==> src/rtl/apb_req_arbiter.sv <==
// apb_req_arbiter
//
// Two-requester round-robin arbiter in front of the APB_Master internal
// interface. Each requester's one-cycle transfer trigger is latched together
// with its address, write data and direction, then the latched requests are
// issued to the shared master one transaction at a time. Completion goes back
// to the owning requester as a registered one-cycle ready pulse plus read data.
//
// Ports:
//   PCLK, PRESET             clock, asynchronous active-low reset
//   transferN                one-cycle trigger from requester N (N = 0, 1)
//   addrN / wdataN / writeN  request fields, valid with transferN
//   readyN                   one-cycle completion pulse to requester N
//   rdataN                   read data for requester N, held until its next completion
//   busyN                    requester N has a pending or in-flight transaction
//   transfer                 one-cycle trigger to APB_Master
//   addr / wdata / write     request fields to APB_Master, stable until completion
//   ready / rdata            completion and read data from APB_Master

module apb_req_arbiter #(
    parameter int unsigned ADDR_W     = 32,
    parameter int unsigned DATA_W     = 32,
    parameter int unsigned RESET_PRIO = 0
) (
    input  logic              PCLK,
    input  logic              PRESET,

    input  logic              transfer0,
    input  logic [ADDR_W-1:0] addr0,
    input  logic [DATA_W-1:0] wdata0,
    input  logic              write0,
    output logic              ready0,
    output logic [DATA_W-1:0] rdata0,
    output logic              busy0,

    input  logic              transfer1,
    input  logic [ADDR_W-1:0] addr1,
    input  logic [DATA_W-1:0] wdata1,
    input  logic              write1,
    output logic              ready1,
    output logic [DATA_W-1:0] rdata1,
    output logic              busy1,

    output logic              transfer,
    output logic [ADDR_W-1:0] addr,
    output logic [DATA_W-1:0] wdata,
    output logic              write,
    input  logic              ready,
    input  logic [DATA_W-1:0] rdata
);

    localparam logic RrInit = RESET_PRIO[0];

    typedef enum logic [1:0] {
        StIdle  = 2'd0,
        StIssue = 2'd1,
        StWait  = 2'd2
    } state_e;

    state_e state_q, state_d;

    logic grant_q, grant_d;
    logic rr_q;
    logic complete;

    logic pend0_q, pend1_q;

    // Hold registers, indexed by requester number.
    logic [1:0][ADDR_W-1:0] hold_addr_q;
    logic [1:0][DATA_W-1:0] hold_wdata_q;
    logic [1:0]             hold_write_q;

    logic              ready0_q, ready1_q;
    logic [DATA_W-1:0] rdata0_q, rdata1_q;

    //--------------------------------------------------------------------------
    // FSM next state and master-side outputs
    //--------------------------------------------------------------------------
    always_comb begin
        state_d  = state_q;
        grant_d  = grant_q;
        complete = 1'b0;
        transfer = 1'b0;
        addr     = '0;
        wdata    = '0;
        write    = 1'b0;

        unique case (state_q)
            StIdle: begin
                // ready from the master is ignored here: nothing is in flight.
                if (pend0_q || pend1_q) begin
                    state_d = StIssue;
                    if (pend0_q && pend1_q) begin
                        grant_d = rr_q;
                    end else begin
                        grant_d = pend1_q;
                    end
                end
            end

            StIssue: begin
                transfer = 1'b1;
                addr     = hold_addr_q[grant_q];
                wdata    = hold_wdata_q[grant_q];
                write    = hold_write_q[grant_q];
                // A master that answers in the issue cycle completes immediately.
                if (ready) begin
                    complete = 1'b1;
                    state_d  = StIdle;
                end else begin
                    state_d  = StWait;
                end
            end

            StWait: begin
                addr  = hold_addr_q[grant_q];
                wdata = hold_wdata_q[grant_q];
                write = hold_write_q[grant_q];
                if (ready) begin
                    complete = 1'b1;
                    state_d  = StIdle;
                end
            end

            default: begin
                state_d = StIdle;
            end
        endcase
    end

    //--------------------------------------------------------------------------
    // FSM state, grant and round-robin pointer
    //--------------------------------------------------------------------------
    always_ff @(posedge PCLK or negedge PRESET) begin
        if (!PRESET) begin
            state_q <= StIdle;
            grant_q <= RrInit;
            rr_q    <= RrInit;
        end else begin
            state_q <= state_d;
            grant_q <= grant_d;
            if (complete) begin
                rr_q <= ~grant_q;
            end
        end
    end

    //--------------------------------------------------------------------------
    // Request capture. A trigger is accepted only while the requester has
    // nothing pending, so a retrigger during its own completion cycle is lost.
    //--------------------------------------------------------------------------
    always_ff @(posedge PCLK or negedge PRESET) begin
        if (!PRESET) begin
            pend0_q         <= 1'b0;
            hold_addr_q[0]  <= '0;
            hold_wdata_q[0] <= '0;
            hold_write_q[0] <= 1'b0;
        end else if (complete && (grant_q == 1'b0)) begin
            pend0_q <= 1'b0;
        end else if (transfer0 && !pend0_q) begin
            pend0_q         <= 1'b1;
            hold_addr_q[0]  <= addr0;
            hold_wdata_q[0] <= wdata0;
            hold_write_q[0] <= write0;
        end
    end

    always_ff @(posedge PCLK or negedge PRESET) begin
        if (!PRESET) begin
            pend1_q         <= 1'b0;
            hold_addr_q[1]  <= '0;
            hold_wdata_q[1] <= '0;
            hold_write_q[1] <= 1'b0;
        end else if (complete && (grant_q == 1'b1)) begin
            pend1_q <= 1'b0;
        end else if (transfer1 && !pend1_q) begin
            pend1_q         <= 1'b1;
            hold_addr_q[1]  <= addr1;
            hold_wdata_q[1] <= wdata1;
            hold_write_q[1] <= write1;
        end
    end

    //--------------------------------------------------------------------------
    // Completion return. rdata is captured for writes as well; the requester
    // that was not granted keeps its previous rdata.
    //--------------------------------------------------------------------------
    always_ff @(posedge PCLK or negedge PRESET) begin
        if (!PRESET) begin
            ready0_q <= 1'b0;
            ready1_q <= 1'b0;
            rdata0_q <= '0;
            rdata1_q <= '0;
        end else begin
            ready0_q <= complete && (grant_q == 1'b0);
            ready1_q <= complete && (grant_q == 1'b1);
            if (complete && (grant_q == 1'b0)) begin
                rdata0_q <= rdata;
            end
            if (complete && (grant_q == 1'b1)) begin
                rdata1_q <= rdata;
            end
        end
    end

    assign ready0 = ready0_q;
    assign ready1 = ready1_q;
    assign rdata0 = rdata0_q;
    assign rdata1 = rdata1_q;
    assign busy0  = pend0_q;
    assign busy1  = pend1_q;

endmodule

==> config.mk <==
export PLATFORM = asap7
export DESIGN_NAME = apb_req_arbiter
export DESIGN_NICKNAME = d
export VERILOG_FILES = /design/src/rtl/apb_req_arbiter.sv
export SDC_FILE = /design/constraint.sdc
export NUM_CORES = 1
export LEC_CHECK = 0
export BUFFER_PORTS_ARGS = -buffer_cell BUFx4_ASAP7_75t_R
export CAP_MARGIN = 20
export CORE_MARGIN = 2
export CORE_UTILIZATION = 55
export CORNER = TC
export CTS_CLUSTER_DIAMETER = 30
export DETAILED_ROUTE_END_ITERATION = 10
export PLACE_DENSITY = 0.83
export SLEW_MARGIN = 30
export SYNTH_ARGS = -nofsm -noshare
export SYNTH_HDL_FRONTEND = slang
export SYNTH_SLANG_ARGS = --single-unit
export TNS_END_PERCENT = 30
==> constraint.sdc <==
# times in ps, capacitances in fF
create_clock -name PCLK -period 345 [get_ports PCLK]
set_clock_uncertainty 15 [all_clocks]
set_input_delay 69 -clock PCLK [delete_from_list [all_inputs] [get_ports PCLK]]
set_output_delay 69 -clock PCLK [all_outputs]
set_load 0.5 [all_outputs]
==> qor.csv, run 1 <==
stage;metric;value;unit
job;drv_cap;0;
yosys;ys_seq_elements;202;
placement;gp_congestion;0.5826;
setup_path;reg2regPathDepth;8;
sta;worst_pin_slew;195.6;ps
power;p_per_area;21340;mW/mm2
die;num_io_pins;301;
cts;cts_sinks;202;
placement;hpwlAfterDp;2948;um
sta;setup_viol;65;
layout;syn_to_final_growth;42.12;%
yosys;syn_area;148.7;um2
sta;hold_violations;0;
setup_path;startpoint_type;flip-flop;
route;route.detailed.drc;0;
global_routing;grt_pass1_wl;6600;um
setup_path;regToRegEndpoint;hold_wdata_q[23];
power;intPower;2871;uW
global_routing;busiest_layer;M2;
setup_path;reg2reg_setup_slack;14;ps
yosys;ys_seq_area_share;51.48;%
cts;insertion_delay;95;ps
setup_path;crit_fanout;13;
cts;clockRootBuffer;BUFx4;
sta;rsz0062_at_grt;true;
global_routing;grt_usage;12.32;%
setup_path;critPathBufInv;3;
setup_path;cp_cell_sequence;XOR2x2, BUFx6f, BUFx6f, OA211x2, BUFx4;
layout;fillers;1123;
layout;num_antenna_cells;0;
power;clockPowerShare;13.3;%
yosys;syn_area_per_cell;0.1538;um2
setup_path;timing.critical_path.mode_cell;BUFx6f;
power;seqPwrFrac;31.4;%
global_routing;grtUsagem2;26.92;%
power;peakVddDrop;0.01205;V
min_path;min_to;hold_wdata_q[62];
global_routing;overflow;0;
sta;worst_slack;-51.56;ps
setup_path;critical_path_class;flip-flop to output pin;
die;coreArea;265.1;um2
placement;numPortBuffers;300;
layout;multi_input_area;58.04;um2
route;ant_nets;0;
setup_path;r2r_start;state_q[1];
setup_path;arrival;313;ps
cts;numCtsBuffers;25;
sta;post-route-min-period;396.6;ps
min_path;hp-start;wdata1[30];
yosys;synth_cell_types;26;
cts;h-tree-depth;1;
layout;ff_latch_area;76.57;um2
layout;final_common_cell;BUFx4;
outcome;failed_checks;negative setup slack;
cts;path_clk_slew;17;ps
sta;fmaxAchievable;2.522;GHz
route;routedWlPerCell;2.566;um
setup_path;cp-end-kind;output pin;
cts;cts_tree;done;
layout;final_nets;1795;
setup_path;cp.required;261;ps
global_routing;grt_start_max_net_pins;66;
route;wirelength;4524;um
power;p_leak;0.1591;uW
die;start_util;56.12;%
route;drt_iter0_markers;389;
setup_path;cp_top_family;buffers and inverters;
cts;clock_path_buffers;3;
layout;final_cell_mix;BUFx4, DFFASRHQNx1, TIEHIx1, NAND2x1, BUFx2;
die;die_area;418.0;um2
min_path;hold_class;primary input to flip-flop;
die;die_x;20.45;um
power;swShare;36.34;%
die;std_cell_rows;60;
sta;slew_viol_final;0;
power;p_sw;1639;uW
sta;relSlewSlack;38.88;%
route;avgViaCountPerCell;7.176;
die;die_h;20.45;um
global_routing;m4_usage;5.055;%
route;dr.pass1.iters;4;
setup_path;crit_slowest_cell;DFFASRHQNx1;
yosys;synthCells;967;
placement;dpl_cell_area;187.8;um2
sta;fin_crit_sh;114.9;%
setup_path;critPathMaxStageDelay;64;ps
global_routing;grt_pass1_vias;11290;
global_routing;m3_usage;24.73;%
power;power_frac_comb;55.3;%
min_path;hold_depth;4;
outcome;status;finished with violations;
layout;final_area;211.4;um2
route;vias;12650;
layout;drive_above_1_share;39.26;%
yosys;synth_warnings;1;
layout;postLayoutCoreUtil;79.75;%
-- per-stage QoR --
step	setup WS [ps]	hold slack (ps)	std cells	setup TNS [ps]	power, uW
2_1_floorplan	53.35	32.84	1168	0	2825
3_3_place_gp	44.75	41.58	1538	0	3544
3_5_place_dp	43.01	41.86	1538	0	3566
4_1_cts	-49.05	0.7952	1755	-2912	4360
5_1_grt	-60.96	0.3646	1763	-3506	4638
6_report	-51.56	5.000	1763	-2859	4510
-- routing by layer --
layer,vias to the layer above,routed length (um)
M3,1280,2165
M5,2,260
M2,6780,1340
M6,0,0
M7,-,0
M4,220,757
M1,4369,-
-- power by group through the flow --
stage / clock network [uW] / registers (uW) / logic (uW)
after detailed placement: 0 / 1420 / 2150
after global placement: 0 / 1420 / 2130
after global routing: 622 / 1430 / 2590
after floorplan: 0 / 1390 / 1440
after CTS: 599 / 1410 / 2350
final: 602 / 1420 / 2490
-- cells by family (layout without fill, tap and decap cells) --
| group | Yosys count | after routing | synth area share (%) |
|---|---|---|---|
| other | 1 | 202 | 0.02941 |
| XOR/XNOR | 2 | 2 | 0.2254 |
| AO/OA/AOI/OAI | 269 | 269 | 22.39 |
| buffers and inverters | 224 | 699 | 9.704 |
| flip-flops | 202 | 202 | 51.48 |
| AND/OR/NAND/NOR | 269 | 269 | 16.17 |
-- synthesized netlist by cell type --
master         n  area share (%)
AND2x2         5            0.29
BUFx12f        5            0.88
AOI21x1        2            0.16
BUFx2         54             2.6
BUFx3         13            0.76
BUFx4f         4            0.31
OA21x2         3            0.21
XOR2x2         1            0.11
INVx1        136             4.0
OAI22x1      128              13
OA31x2         1            0.15
DFFASRHQNx1  202              51
OA211x2       65             5.1
AND4x1        32             2.2
NAND2x2        1           0.098
NAND2x1      195              11
AND3x1        32             1.9
AOI22x1        2            0.20
AO21x1        66             3.9
OAI21x1        2            0.16
TIEHIx1        1           0.029
OR3x1          1           0.059
BUFx6f        10            0.98
INVx4          2            0.12
NOR2x1         3            0.18
XNOR2x1        1            0.12
-- flip-flops by register name, indices dropped and copies added, names as in the netlist --
register	cells
busy0	1
busy1	1
grant_q	1
hold_addr_q	64
hold_wdata_q	64
hold_write_q	2
rdata0	32
rdata1	32
ready0	1
ready1	1
rr_q	1
state_q	2
-- worst min-delay path, cell delays in order --
cell and delay (ps):
BUFx2 15, BUFx4 24, NAND2x1 13, OAI22x1 10
-- timing repair --
action                                  4_1_cts  5_1_grt
cloned                                        4        3
setup buffers                                 4        4
endpoints found under the setup margin       65       65
hold buffers                                167        1
pin swaps                                     1        7
endpoints found under the hold margin       249        1
resized for setup                            51       50
-- how the worst max path moves through the flow --
stage / from / end / slack [ps] / cells after the start
2_1_floorplan: state_q[1] / wdata[22] / 53 / 4
3_3_place_gp: state_q[1] / addr[6] / 45 / 4
3_5_place_dp: state_q[0] / addr[8] / 43 / 4
4_1_cts: state_q[0] / wdata[4] / -49 / 5
5_1_grt: state_q[0] / wdata[4] / -61 / 5
6_report: state_q[0] / wdata[9] / -52 / 5
-- final cells by class --
class	count	area share, %
tie	202	4.180
sequential	202	36.22
multi-input combinational	540	27.46
timing repair buffer	519	24.48
inverter	138	2.911
clock buffer	42	3.097
tap	120	1.655
(Power assumes the default switching activity.)
==> run 2: changes to the inputs <==
Settings changed: CORE_UTILIZATION 55 to 45, PLACE_DENSITY 0.83 to 0.7.
==> run 2 against run 1 <==
Net effect: the flow still finishes with violations (negative setup slack); setup slack worse by 0.33 ps; clock power up 2%; cell area up 2.5%; final cell count up 5.0%; utilization down 13 points; die area up 18%; via count up 0.35%; total power down 1.6%; global-route usage down 2.0 points; sequential power about the same; sequential share of layout area down 0.90 points; count of clock-buffer cells in the layout up 1; critical endpoint is now wdata[13]; largest power group unchanged.
==> qor.csv, run 2 (same netlist as run 1, synthesis figures left out) <==
stage;metric;value;unit
layout;final_area;216.8;um2
layout;final_common_cell;BUFx4;
global_routing;busiest_layer;M2;
outcome;failed_checks;negative setup slack;
min_path;hold_class;primary input to flip-flop;
die;std_cell_rows;66;
die;start_util;46.14;%
placement;gp_congestion;0.5807;
setup_path;reg2regPathDepth;5;
route;wirelength;4497;um
power;p_per_area;20470;mW/mm2
power;peakVddDrop;0.006430;V
setup_path;cp_cell_sequence;XOR2x2, BUFx10, OA211x2, BUFx4;
power;swShare;35.95;%
sta;fmaxAchievable;2.520;GHz
min_path;hold_depth;4;
setup_path;critPathMaxStageDelay;64;ps
global_routing;grt_pass1_vias;11230;
power;p_leak;0.1643;uW
cts;clockRootBuffer;BUFx4;
setup_path;startpoint_type;flip-flop;
cts;path_clk_slew;16;ps
setup_path;cp-end-kind;output pin;
die;num_io_pins;301;
route;routedWlPerCell;2.429;um
layout;drive_above_1_share;41.71;%
sta;setup_viol;65;
power;finalPower;4437;uW
global_routing;grt_start_max_net_pins;66;
cts;h-tree-depth;1;
route;vias;12700;
power;p_sw;1595;uW
sta;fin_crit_sh;115.0;%
sta;worst_slack;-51.90;ps
power;clockPowerShare;13.8;%
sta;slew_viol_final;0;
setup_path;arrival;313;ps
route;route.detailed.drc;0;
global_routing;m3_usage;20.14;%
cts;insertion_delay;98;ps
power;power_frac_comb;54.4;%
die;die_h;22.18;um
setup_path;critical_path_class;flip-flop to output pin;
placement;place_inst;1561;
route;drt_iter0_markers;280;
global_routing;overflow;0;
setup_path;crit_slowest_cell;DFFASRHQNx1;
placement;dpl_cell_area;189.0;um2
layout;top_regs;hold_addr_q: 64 flops, hold_wdata_q: 64 flops;
setup_path;crit_fanout;32;
die;coreArea;322.4;um2
cts;cts_tree;done;
cts;cts_sinks;202;
sta;post-route-min-period;396.9;ps
route;ant_nets;0;
placement;hpwlAfterDp;3064;um
sta;worst_pin_slew;150.4;ps
die;die_x;22.18;um
sta;timing.hold.ws;4.501;ps
layout;fillers;1596;
global_routing;grt_pass1_wl;6482;um
layout;num_antenna_cells;0;
route;dr.pass1.iters;4;
global_routing;grtUsagem2;23.15;%
layout;final_nets;1867;
layout;finalNonFillerCells;1851;
power;seqPwrFrac;31.8;%
layout;final_cell_mix;BUFx4, BUFx2, DFFASRHQNx1, TIEHIx1, NAND2x1;
cts;numCtsBuffers;25;
route;avgViaCountPerCell;6.858;
placement;numPortBuffers;300;
job;drv_cap;0;
setup_path;cp.required;261;ps
sta;relSlewSlack;53.01;%
cts;clock_path_buffers;3;
setup_path;reg2reg_setup_slack;30;ps
sta;hold_violations;0;
layout;syn_to_final_growth;45.73;%
die;die_area;492.0;um2
global_routing;grt_usage;10.29;%
global_routing;m4_usage;4.164;%
sta;rsz0062_at_grt;true;
sta;setup-tns-final;-3068;ps
outcome;status;finished with violations;
power;intPower;2842;uW
## run 2: changes by cell type in the layout (fill, tap and decap cells not counted), sizes merged
| cell | delta |
|---|---|
| INV | +3 |
| BUF | +73 |
## run 2: critical path, delay by kind of cell, from the launching register on
family | cells | cell delay (ps)
AO/OA/AOI/OAI | 1 | 42
XOR/XNOR | 1 | 42
buffers and inverters | 2 | 61
flip-flops | 1 | 64
## run 2: area by class of cell
cell class                      count  area, um2  share of cell area (%)
Sequential cell                   202      76.57                   35.33
Tap cell                          132      3.849                   1.776
Tie cell                          202      8.835                   4.076
Timing Repair Buffer              591      56.75                   26.18
Clock inverter                      3     0.2187                  0.1009
Multi-Input combinational cell    540      57.81                   26.67
Clock buffer                       43      6.605                   3.047
Inverter                          138      6.124                   2.825
## run 2: power groups by stage
stage / clock (uW) / combinational [uW] / sequential [uW]
floorplan: 0 / 1440 / 1390
global placement: 0 / 2170 / 1420
CTS: 621 / 2330 / 1410
detailed placement: 0 / 2180 / 1420
global route: 644 / 2520 / 1420
finish: 614 / 2410 / 1410
## run 2: repair_timing
action	in CTS	in global routing
hold endpoints to repair	255	61
cloned	1	3
hold buffers	186	52
pin swaps	2	4
setup buffers	1	0
endpoints found under the setup margin	65	65
## run 2: path summary, 6_finish.rpt
path	from	end
setup / recovery	state_q[1]	wdata[13]
hold / removal	wdata1[18]	hold_wdata_q[50]
setup reg to reg	state_q[0]	hold_wdata_q[0]
hold reg to reg	hold_wdata_q[40]	hold_wdata_q[40]
max in group asynchronous	PRESET	hold_wdata_q[18]
min in group asynchronous	PRESET	busy1
## run 2: metal layers
layer	wire [um]	up-vias
M3	2129	1056
M5	228	0
M6	0	0
M2	1510	6913
M4	629	208
M1	-	4518
M7	0	-
## run 2: per-stage QoR
| step | util [%] | setup slack [ps] |
|---|---|---|
| 2_1_floorplan | - | 53.35 |
| 3_3_place_gp | 58.63 | 45.03 |
| 3_5_place_dp | 58.63 | 42.54 |
| 4_1_cts | 65.49 | -52.78 |
| 5_1_grt | 67.24 | -64.29 |
| 6_report | 67.24 | -51.90 |
==> run 3: changes to the inputs <==
Settings changed: CORE_UTILIZATION 45 to 56, CTS_BUF_LIST set to BUFx8_ASAP7_75t_R, PLACE_DENSITY 0.7 to 0.84.
Clock period 345 ps to 450 ps, I/O delays scaled along.
==> run 3 against run 2 <==
Net effect: the flow now finishes without violations; combinational power down 31%; register-to-register slack better by 91 ps; final cell count is 15% lower; die area is 16% lower; global-route usage rose by 0.92 points; sequential share of layout area up 4.0 points; worst hold slack better by 11 ps; largest power group unchanged.
==> qor.csv, run 3 (same netlist as run 1, synthesis figures left out) <==
stage;metric;value;unit
die;die_h;20.30;um
route;route.detailed.drc;0;
sta;slew_viol_final;0;
setup_path;startpoint_type;flip-flop;
cts;h-tree-depth;1;
cts;numCtsBuffers;25;
route;avgViaCountPerCell;7.177;
layout;final_nets;1612;
route;m4_wirelength;630;um
sta;hold_violations;0;
setup_path;cp-end-kind;output pin;
placement;numPortBuffers;300;
layout;syn_to_final_growth;30.92;%
setup_path;cp.required;345;ps
sta;rsz0062_at_grt;true;
placement;hpwlAfterDp;2915;um
route;ant_nets;0;
job;drv_cap;0;
die;start_util;57.64;%
global_routing;overflow;0;
sta;post-route-min-period;445.8;ps
layout;final_cell_mix;BUFx4, DFFASRHQNx1, TIEHIx1, NAND2x1, INVx1;
layout;drive_above_1_share;31.01;%
setup_path;arrival;341;ps
sta;relSlewSlack;26.14;%
cts;clock_path_buffers;3;
layout;postLayoutCoreUtil;75.46;%
min_path;hold_class;primary input to asynchronous set/reset pin;
route;m3_length;1799;um
die;die_x;20.30;um
global_routing;grt_usage;11.21;%
route;routedWlPerCell;2.518;um
cts;clockRootBuffer;BUFx8;
power;intPower;2040;uW
route;drt_iter0_markers;382;
sta;setup_viol;0;
route;vias;11350;
die;std_cell_rows;59;
setup_path;crit_fanout;52;
global_routing;grt_pass1_vias;9990;
cts;cts_sinks;202;
cts;path_clk_slew;16;ps
route;dr.pass1.iters;4;
cts;insertion_delay;81;ps
sta;worst_pin_slew;236.3;ps
global_routing;grt_pass1_wl;5937;um
sta;fin_crit_sh;99.06;%
power;seqPwrFrac;33.7;%
cts;cts_resized;0;
die;die_area;412.0;um2
power;finalPower;3199;uW
power;swShare;36.22;%
die;num_io_pins;301;
die;coreArea;258.1;um2
power;p_sw;1159;uW
sta;fmaxAchievable;2.243;GHz
power;power_frac_comb;51.8;%
outcome;status;complete, no violations;
cts;cts_tree;done;
route;m2_length;1252;um
power;p_leak;0.1393;uW
power;clockPowerShare;14.4;%
layout;num_antenna_cells;0;
sta;timing.hold.ws;15.05;ps
layout;final_common_cell;BUFx4;
power;peakVddDrop;0.01030;V
global_routing;grt_start_max_net_pins;83;
layout;top_regs;hold_addr_q: 64 flops, hold_wdata_q: 64 flops;
power;p_per_area;16430;mW/mm2
route;wirelength;3983;um
setup_path;critical_path_class;flip-flop to output pin;
placement;gp_congestion;0.5619;
[run 3: cell types whose count changed in the layout (fill, tap and decap cells not counted), sizes merged]
cell / before / now
INV: 141 / 149
BUF: 634 / 371
[run 3: layout make-up]
| cell class | count | area [um2] |
|---|---|---|
| Tap cell | 118 | 3.441 |
| Fill cell | 1254 | 63.34 |
| Sequential cell | 202 | 76.57 |
| Inverter | 138 | 6.124 |
| Timing Repair Buffer | 336 | 35.34 |
| Clock inverter | 11 | 0.5978 |
| Tie cell | 202 | 8.835 |
| Multi-Input combinational cell | 540 | 57.69 |
| Clock buffer | 35 | 6.124 |
[run 3: timing repair]
| action | in CTS | in global routing |
|---|---|---|
| endpoints found under the hold margin | 0 | 7 |
| setup buffers | 0 | 4 |
| setup endpoints to repair | 0 | 23 |
| hold buffers | 0 | 1 |
[run 3: power groups by stage]
| stage | sequential, uW | clock [uW] | combinational [uW] |
|---|---|---|---|
| global placement | 1090 | 0 | 1620 |
| detailed placement | 1100 | 0 | 1640 |
| floorplan | 1070 | 0 | 1100 |
| finish | 1080 | 462 | 1660 |
| global route | 1090 | 481 | 1740 |
| CTS | 1090 | 463 | 1640 |
[run 3: per-stage QoR]
step                area, um2  TNS [ps]  setup slack (ps)  std cells
global placement        187.1         0             97.31       1530
finish                  194.7         0             4.208       1582
detailed placement      187.1         0             94.02       1530
CTS                     193.8         0             9.187       1576
global route            194.7   -0.6398           -0.6398       1582
floorplan               157.5         0             137.4       1168
[run 3: critical path, stage by stage, from the launching register on]
cell         delay [ps]
DFFASRHQNx1          73
XOR2x2               46
BUFx6f               33
OA211x2              60
BUFx4                27
[run 3: path summary, 6_finish.rpt]
kind / endpoint / cells past startpoint / slack, ps / from
max: wdata[29] / 4 / 4 / state_q[1]
max in group asynchronous: hold_wdata_q[63] / 4 / 245 / PRESET
min reg2reg: hold_addr_q[56] / 1 / 42 / hold_addr_q[56]
min: rdata1[17] / 2 / 15 / PRESET
min in group PCLK: hold_addr_q[11] / 3 / 22 / addr0[11]
max reg2reg: hold_addr_q[6] / 5 / 121 / state_q[1]
[run 3: metal layers]
layer	share of wire, %	vias to the layer above	GRT usage, %
M2	31	6068	25.30
M6	0	2	0
M1	-	4007	-
M4	16	212	4.879
M7	0	-	0
M3	45	1063	20.85
M5	7.5	2	4.515
